## src/rtl/sync_r2w_status_if.sv

```systemverilog
// Write-side status bundle for the async FIFO: read-pointer input, push controls and
// write-domain pointer/flag outputs.
interface sync_r2w_status_if #(
    parameter int unsigned address_size = 3
);
    logic [address_size:0]   read_pointer;
    logic                    write_increment;
    logic                    write_overflow_clear;
    logic [address_size:0]   write_to_read_pointer;
    logic [address_size:0]   write_pointer;
    logic [address_size-1:0] write_address;
    logic                    write_full;
    logic                    write_almost_full;
    logic [address_size:0]   write_level;
    logic                    write_overflow;

    modport master (
        output read_pointer,
        output write_increment,
        output write_overflow_clear,
        input  write_to_read_pointer,
        input  write_pointer,
        input  write_address,
        input  write_full,
        input  write_almost_full,
        input  write_level,
        input  write_overflow
    );

    modport slave (
        input  read_pointer,
        input  write_increment,
        input  write_overflow_clear,
        output write_to_read_pointer,
        output write_pointer,
        output write_address,
        output write_full,
        output write_almost_full,
        output write_level,
        output write_overflow
    );
endinterface

```

## src/rtl/sync_r2w_status.sv

```systemverilog
// Write-domain side of the async FIFO: read-pointer synchroniser, write pointer ownership
// and registered full / almost-full / level / sticky overflow status.
module sync_r2w_status #(
    parameter int unsigned address_size      = 3,
    parameter int unsigned sync_stages       = 2,
    parameter int unsigned almost_full_level = 6
) (
    input logic              write_clk,
    input logic              write_reset_n,
    sync_r2w_status_if.slave status
);

    localparam int unsigned PtrWidth = address_size + 1;
    // Full when the write gray pointer equals the read gray pointer with its top two bits flipped.
    localparam logic [PtrWidth-1:0] FullMask = PtrWidth'(3) << (PtrWidth - 2);

    if (sync_stages < 2 || sync_stages > 4) begin : g_bad_sync_stages
        $error("sync_stages must be in 2..4");
    end
    if (almost_full_level < 1 || almost_full_level > (1 << address_size)) begin : g_bad_af_level
        $error("almost_full_level must be in 1..2^address_size");
    end

    function automatic logic [PtrWidth-1:0] gray_to_bin(input logic [PtrWidth-1:0] gray);
        logic [PtrWidth-1:0] bin;
        bin[PtrWidth-1] = gray[PtrWidth-1];
        for (int i = int'(PtrWidth) - 2; i >= 0; i--) begin
            bin[i] = bin[i+1] ^ gray[i];
        end
        return bin;
    endfunction

    logic [PtrWidth-1:0] sync_q [sync_stages];
    logic [PtrWidth-1:0] wbin_q, wbin_d;
    logic [PtrWidth-1:0] wgray_q, wgray_d;
    logic [PtrWidth-1:0] level_q, level_d;
    logic                full_q, full_d;
    logic                almost_full_q, almost_full_d;
    logic                overflow_q, overflow_d;

    logic [PtrWidth-1:0] synced_gray;
    logic [PtrWidth-1:0] rbin;
    logic                accept;

    // Plain flop chain; nothing may sit between stages.
    always_ff @(posedge write_clk or negedge write_reset_n) begin
        if (!write_reset_n) begin
            for (int i = 0; i < int'(sync_stages); i++) begin
                sync_q[i] <= '0;
            end
        end else begin
            sync_q[0] <= status.read_pointer;
            for (int i = 1; i < int'(sync_stages); i++) begin
                sync_q[i] <= sync_q[i-1];
            end
        end
    end

    assign synced_gray = sync_q[sync_stages-1];
    assign rbin        = gray_to_bin(synced_gray);

    always_comb begin
        accept        = status.write_increment & ~full_q;
        wbin_d        = wbin_q + PtrWidth'(accept);
        wgray_d       = wbin_d ^ (wbin_d >> 1);
        full_d        = (wgray_d == (synced_gray ^ FullMask));
        level_d       = wbin_d - rbin;
        almost_full_d = (level_d >= PtrWidth'(almost_full_level));
        // A rejected push on the same edge as a clear keeps the flag set.
        overflow_d    = (status.write_increment & full_q) |
                        (overflow_q & ~status.write_overflow_clear);
    end

    always_ff @(posedge write_clk or negedge write_reset_n) begin
        if (!write_reset_n) begin
            wbin_q        <= '0;
            wgray_q       <= '0;
            level_q       <= '0;
            full_q        <= 1'b0;
            almost_full_q <= 1'b0;
            overflow_q    <= 1'b0;
        end else begin
            wbin_q        <= wbin_d;
            wgray_q       <= wgray_d;
            level_q       <= level_d;
            full_q        <= full_d;
            almost_full_q <= almost_full_d;
            overflow_q    <= overflow_d;
        end
    end

    assign status.write_to_read_pointer = synced_gray;
    assign status.write_pointer         = wgray_q;
    assign status.write_address         = wbin_q[address_size-1:0];
    assign status.write_full            = full_q;
    assign status.write_almost_full     = almost_full_q;
    assign status.write_level           = level_q;
    assign status.write_overflow        = overflow_q;

endmodule

```

## src/flat_wrapper.sv

```systemverilog
// flat-port wrapper written by rule: the top's interface ports become plain ports
module sync_r2w_status_flat 
#(
    parameter int unsigned address_size      = 3,
    parameter int unsigned sync_stages       = 2,
    parameter int unsigned almost_full_level = 6
)
  (write_clk, write_reset_n, status_read_pointer, status_write_increment, status_write_overflow_clear, status_write_to_read_pointer, status_write_pointer, status_write_address, status_write_full, status_write_almost_full, status_write_level, status_write_overflow);
  sync_r2w_status_if #(.address_size(address_size)) status_i ();
  input logic write_clk;
  input logic write_reset_n;
  input wire logic [$bits(status_i.read_pointer)-1:0] status_read_pointer;
  input wire logic [$bits(status_i.write_increment)-1:0] status_write_increment;
  input wire logic [$bits(status_i.write_overflow_clear)-1:0] status_write_overflow_clear;
  output wire logic [$bits(status_i.write_to_read_pointer)-1:0] status_write_to_read_pointer;
  output wire logic [$bits(status_i.write_pointer)-1:0] status_write_pointer;
  output wire logic [$bits(status_i.write_address)-1:0] status_write_address;
  output wire logic [$bits(status_i.write_full)-1:0] status_write_full;
  output wire logic [$bits(status_i.write_almost_full)-1:0] status_write_almost_full;
  output wire logic [$bits(status_i.write_level)-1:0] status_write_level;
  output wire logic [$bits(status_i.write_overflow)-1:0] status_write_overflow;
  assign status_i.read_pointer = status_read_pointer;
  assign status_i.write_increment = status_write_increment;
  assign status_i.write_overflow_clear = status_write_overflow_clear;
  assign status_write_to_read_pointer = status_i.write_to_read_pointer;
  assign status_write_pointer = status_i.write_pointer;
  assign status_write_address = status_i.write_address;
  assign status_write_full = status_i.write_full;
  assign status_write_almost_full = status_i.write_almost_full;
  assign status_write_level = status_i.write_level;
  assign status_write_overflow = status_i.write_overflow;
  sync_r2w_status #(.address_size(address_size), .sync_stages(sync_stages), .almost_full_level(almost_full_level)) u_core (.write_clk(write_clk), .write_reset_n(write_reset_n), .status(status_i));
endmodule
```

## config.mk

```make
export PLATFORM = ihp-sg13g2
export DESIGN_NAME = sync_r2w_status_flat
export DESIGN_NICKNAME = d
export VERILOG_FILES = /design/src/rtl/sync_r2w_status_if.sv /design/src/rtl/sync_r2w_status.sv /design/src/flat_wrapper.sv
export SDC_FILE = /design/constraint.sdc
export NUM_CORES = 1
export LEC_CHECK = 0
export BUFFER_PORTS_ARGS = -buffer_cell sg13g2_buf_1
export CAP_MARGIN = 20
export CORE_ASPECT_RATIO = 0.6
export CORE_MARGIN = 25
export CORE_UTILIZATION = 35
export DETAILED_ROUTE_END_ITERATION = 10
export PLACE_DENSITY = 0.54
export SETUP_SLACK_MARGIN = 0.4
export SYNTH_ARGS = -nofsm -noshare
export SYNTH_HDL_FRONTEND = slang
export SYNTH_SLANG_ARGS = --single-unit
```

## constraint.sdc

```tcl
create_clock -name write_clk -period 1.65 [get_ports write_clk]
set_clock_uncertainty 0.2 [all_clocks]
set_input_delay 0.165 -clock write_clk [delete_from_list [all_inputs] [get_ports write_clk]]
set_output_delay 0.165 -clock write_clk [all_outputs]
set_load 0.05 [all_outputs]
```

=== Yosys cells after proc, flatten, opt, wreduce, memory -nomap -nowiden ===
Cells that the tools add are included.
W data, S select, Z words.

* Shift-type cells: 0
* Reductions and logical operators: 0
* Mux-type cells: 0
* Add/sub/neg operators: 2
* Div/mod/pow operators: 0
* Equality and inequality tests: 1
* Bitwise gates (word level): 11
* Order comparisons: 1
* Multipliers: 0

{| class="wikitable"
|+ Operators by type and width
! kind !! number
|-
| $add A4 B1 Y4 || 1
|-
| $eq A4 B4 Y1 || 1
|-
| $ge A4 B3 Y1 const B || 1
|-
| $sub A4 B4 Y4 || 1
|-
| $xor A4 B3 Y4 || 1
|-
| $and A1 B1 Y1 || 3
|-
| $xor A1 B1 Y1 || 3
|-
| $not A1 Y1 || 2
|-
| $not A2 Y2 || 1
|-
| $or A1 B1 Y1 || 1
|}

* Bits in writable memories: 0
* Output and inout bits: 18
* Word-level logic and storage cells: 23
* Bits of input ports: 8
* Register bits: 23
* Latch bits: 0
* Memories: 0
* ROM bits: 0

=== Longest topological paths before layout ===
* Depth in word-level cells: 5
* Mapped depth: 8
* Gate-level depth less buffers: 8

=== Worst setup path before layout ===
OpenSTA, ideal clock, no wires.

* Path kind: register to register
* Start point: reg u_core.wbin_q[2]
* End point: reg u_core.almost_full_q (netlist: u_core.status.write_almost_full)
* Data required time: 1.331 ns
* Slack: -0.018 ns
* Clock period less this slack: 1.668 ns
* Setup time: 0.119 ns
* Arrival: 1.348 ns
* Buffers on the path: 1
* Cell stages (with the launch flop): 9
* Cells stage by stage: dfrbpq_1 buf_4 inv_2 nor3_2 xnor2_1 mux2_1 o21ai_1 a221oi_1 a21o_1

* Longest elaborated chain between the ends: 3

{| class="wikitable"
|+ RTL lines
! item !! line !! RTL
|-
| start: declaration || sync_r2w_status.sv:34 || <nowiki>logic [PtrWidth-1:0] wbin_q, wbin_d;</nowiki>
|-
| start signal: assignment || sync_r2w_status.sv:83 || <nowiki>wbin_q <= wbin_d;</nowiki>
|-
| $add A4 B1 Y4 || sync_r2w_status.sv:64 || <nowiki>wbin_d = wbin_q + PtrWidth'(accept);</nowiki>
|-
| $sub A4 B4 Y4 || sync_r2w_status.sv:67 || <nowiki>level_d = wbin_d - rbin;</nowiki>
|-
| $ge A4 B3 Y1 || sync_r2w_status.sv:68 || <nowiki>almost_full_d = (level_d >= PtrWidth'(almost_full_level));</nowiki>
|-
| named net u_core.almost_full_d || sync_r2w_status.sv:38 || <nowiki>logic almost_full_q, almost_full_d;</nowiki>
|-
| end signal: assignment || sync_r2w_status.sv:87 || <nowiki>almost_full_q <= almost_full_d;</nowiki>
|-
| end: declaration || sync_r2w_status.sv:38 ||
|}

The timed path passes the listed nets, and every way through them passes these cells.

=== Worst setup path after layout ===
* Start point: reg u_core.sync_q, in the netlist u_core.status.write_to_read_pointer[2]
* End point: reg u_core.level_q[3] (netlist: u_core.status.write_level[3])

* Longest elaborated chain between the ends: 4

{| class="wikitable"
|+ RTL lines
! item !! line !! RTL
|-
| start: declaration || sync_r2w_status.sv:33 || <nowiki>logic [PtrWidth-1:0] sync_q [sync_stages];</nowiki>
|-
| start signal: indexed assignment || sync_r2w_status.sv:54 || <nowiki>sync_q[i] <= sync_q[i-1];</nowiki>
|-
| $xor A1 B1 Y1 (*) || sync_r2w_status.sv:28 || <nowiki>bin[i] = bin[i+1] ^ gray[i];</nowiki>
|-
| $xor A1 B1 Y1 (2 in series) || sync_r2w_status.sv:28 ||
|-
| $sub A4 B4 Y4 (*) || sync_r2w_status.sv:67 ||
|-
| named net u_core.level_d[3] || sync_r2w_status.sv:36 || <nowiki>logic [PtrWidth-1:0] level_q, level_d;</nowiki>
|-
| end signal: assignment || sync_r2w_status.sv:85 || <nowiki>level_q <= level_d;</nowiki>
|-
| end: declaration || sync_r2w_status.sv:36 ||
|}

The timed path passes the listed nets; every way through them passes the cells marked *.

==> results.toml <==
[worst_setup_path]
r2r_cells = 7
r2r-start = "u_core.status.write_to_read_pointer[2]"
reg2reg_slack_ps = 40
critical_path_class = "register to register"
worstSetupStartpoint = "u_core.status.write_to_read_pointer[2]"
r2r-end = "u_core.status.write_level[3]"
cp_max_fo = 3
critical_path_arrival_ps = 1480
end_kind = "register"
critPathRequiredTime_ps = 1510
start_kind = "register"

[synthesis]
yosysWarnings = 1
ys_ff_latch = 22
syn_inst = 152
ys_top_cells_by_area = "dfrbpq_1 (44%), xnor2_1 (11%), nor2_1 (5.1%)"
syn_avg_cell_area_um2 = 16.07
syn_nets = 160
synth.distinct_cells = 30
synth_compound_area_frac = 0.1389
synth.mux.area_fraction = 0.03864
yosysSeqAreaShare = 0.4413
synth_comb_area_leader = "simple AND/OR/NAND/NOR gates"
synth_top_cell_by_area = "dfrbpq_1"
synth_xor_area_frac = 0.1189
synthFlopType = "dfrbpq_1"
post-synth-top-count-cell = "dfrbpq_1"
yosys-top-cells-count = "dfrbpq_1 (22), xnor2_1 (19), nor2_1 (17)"
netlist_area_um2 = 2442
synth_top_area_frac = 0.4413
synthSimpleGateAreaFrac = 0.1850

[floorplan]
rows = 16
fp.dieH_um = 114.7
io_pins = 26
initial_core_util = 0.3772
tap_cells = 0
die_area_um2 = 18110
die_w_um = 157.8
core-area_um2 = 6474

[layout]
fin_area_um2 = 3211
antenna_cells = 0
final_util = 0.4961
syn2layout_area_growth_pct = 31.50
drive_gt1_frac = 0.1717
nets = 240

[drt]
metal4_length_um = 224
wl_metal2_mm = 2.584
avgViaCountPerCell = 5.880
drt_first_pass_iters = 4
antenna_left = 0
drt-wirelength-per-cell_um = 23.97
dr_wl_metal3_mm = 2.740
finalWirelength_mm = 5.586
post-route-drc-count = 0
drt_iter0_markers = 114
vias = 1370

[clock_network]
clock_latency_ps = 190
clockBufferDepth = 2
cts_made_buffers = 5
ctsRootBufferMaster = "buf_4"
cts-htree-levels = 2
cts_num_sinks = 22
tritoncts = "built"
path_clk_slew_ps = 40

[hold_path]
holdCritStartpoint = "u_core.sync_q[6]"
whs_endpoint = "u_core.status.write_to_read_pointer[2]"
holdPathStages = 0
hp-class = "register to register"

[power]
p_seq_frac = 0.382
combPwrFrac = 0.529
pwr-share-clk = 0.089
powerDensity_nw_per_um2 = 865.6
power_switching_mw = 1.078
p_int_mw = 1.701
swShare = 0.3879
ir_worst_vdd_mv = 9.174
power.leakage_nw = 218.6

[global_routing]
antenna_found_initial = 0
grt_use_total = 0.04415
grt_max_degree = 9
grt.overflow.total = 0
grt_pass1_wl_mm = 8.812
grt_pass1_vias = 1380

[job]
cap_violations = 0

[status]
violations = "negative hold slack"
status = "finished with violations"

[place]
dpl.hpwl_mm = 4.046
port_buffers = 25
routabilityCongestion = 0.4961
placed_cell_area_um2 = 2693

[timing]
holdWs_ps = -0.4227
report.final.slew_viol_count = 0
rsz0062_at_grt = "true"
final-setup-viol-count = 0
timing.fmax_mhz = 620.1
tightest_slew_ps = 278.0
hold_viol = 1
maxSlewHeadroom = 0.8891
tns_ps = 0
drv_fanout = 0
post-route-period-util = 0.9774
finalCriticalPeriod_ps = 1613
[per-stage QoR]
| step | worst slack (ps) | total power, mW | cells |
|---|---|---|---|
| final | 37.31 | 2.780 | 233 |
| after detailed placement | -3.169 | 2.315 | 189 |
| after global placement | 44.24 | 2.285 | 189 |
| after floorplan | 90.75 | 2.038 | 152 |
| after global routing | -80.09 | 2.980 | 233 |
| after CTS | 95.04 | 2.663 | 221 |
[timing repair]
action                                  4_1_cts  5_1_grt
endpoints found under the hold margin         7        0
pin swaps                                    12       15
setup buffers                                17       12
endpoints found under the setup margin        9       12
resized for setup                             7       16
hold buffers                                  7        0
[placed cells by master, fill, tap and decap left out, types with 3 or more instances in the layout]
cell and n:
nor2_1 16, mux2_1 3, a221oi_1 8, buf_2 11, or2_1 3, buf_4 6
buf_8 4, nand3_1 5, inv_2 6, o21ai_1 11, inv_1 9, dfrbpq_2 6
dlygate4sd3_1 7, a22oi_1 6, a21oi_1 5, dfrbpq_1 16, buf_1 62, nand2_1 6
xnor2_1 19
[layer usage]
layer / vias to the layer above / share of wire / global-route usage
Metal1: 701 / - / -
Metal2: 614 / 0.46 / 0.09768
Metal3: 50 / 0.49 / 0.08070
Metal4: 5 / 0.040 / 0
Metal5: - / 0.0064 / 0
[sequential cells by signal, indices dropped and copies added (netlist names)]
name and count:
u_core.status.write_almost_full 1, u_core.status.write_full 1, u_core.status.write_level 4, u_core.status.write_to_read_pointer 4, u_core.sync_q 4, u_core.status.write_pointer 3
u_core.status.write_overflow 1, u_core.wbin_q 4
[power groups by stage]
stage               clock network, mW  logic, mW  registers [mW]
floorplan                           0      0.709            1.33
global placement                    0       1.22            1.07
detailed placement                  0       1.24            1.07
CTS                             0.258       1.34            1.06
global route                    0.282       1.62            1.08
finish                          0.246       1.47            1.06
[final cells by class]
class	count	area, um^2
Sequential cell	22	1089
Clock inverter	2	10.89
Fill cell	401	3262
Timing Repair Buffer	84	765.7
Inverter	13	81.65
Multi-Input combinational cell	106	1185
Clock buffer	6	79.83
[worst max-delay path by stage]
stage                                       to  slack, ps  cells past startpoint
3_5_place_dp   u_core.status.write_almost_full         -3                      9
3_3_place_gp   u_core.status.write_almost_full         40                      8
2_1_floorplan  u_core.status.write_almost_full         90                      8
5_1_grt           u_core.status.write_level[3]        -80                      7
6_report          u_core.status.write_level[3]         40                      7
4_1_cts        u_core.status.write_almost_full        100                      8
[cells by family after synthesis]
logic type | after synthesis
buffers and inverters | 24
xor gates and xnor gates | 20
AOI/OAI and AO/OA | 31
and+or+nand+nor | 50
DFF | 22
muxes | 5
[worst max-delay path, cell delays in order, from the launching register on]
cell and delay (ps):
dfrbpq_2 200, xnor2_1 120, xnor2_1 180, nand4_1 230, a221oi_1 200, a21oi_1 70, a221oi_1 160, xnor2_1 120
No activity file was read; power rests on OpenSTA's default activity.
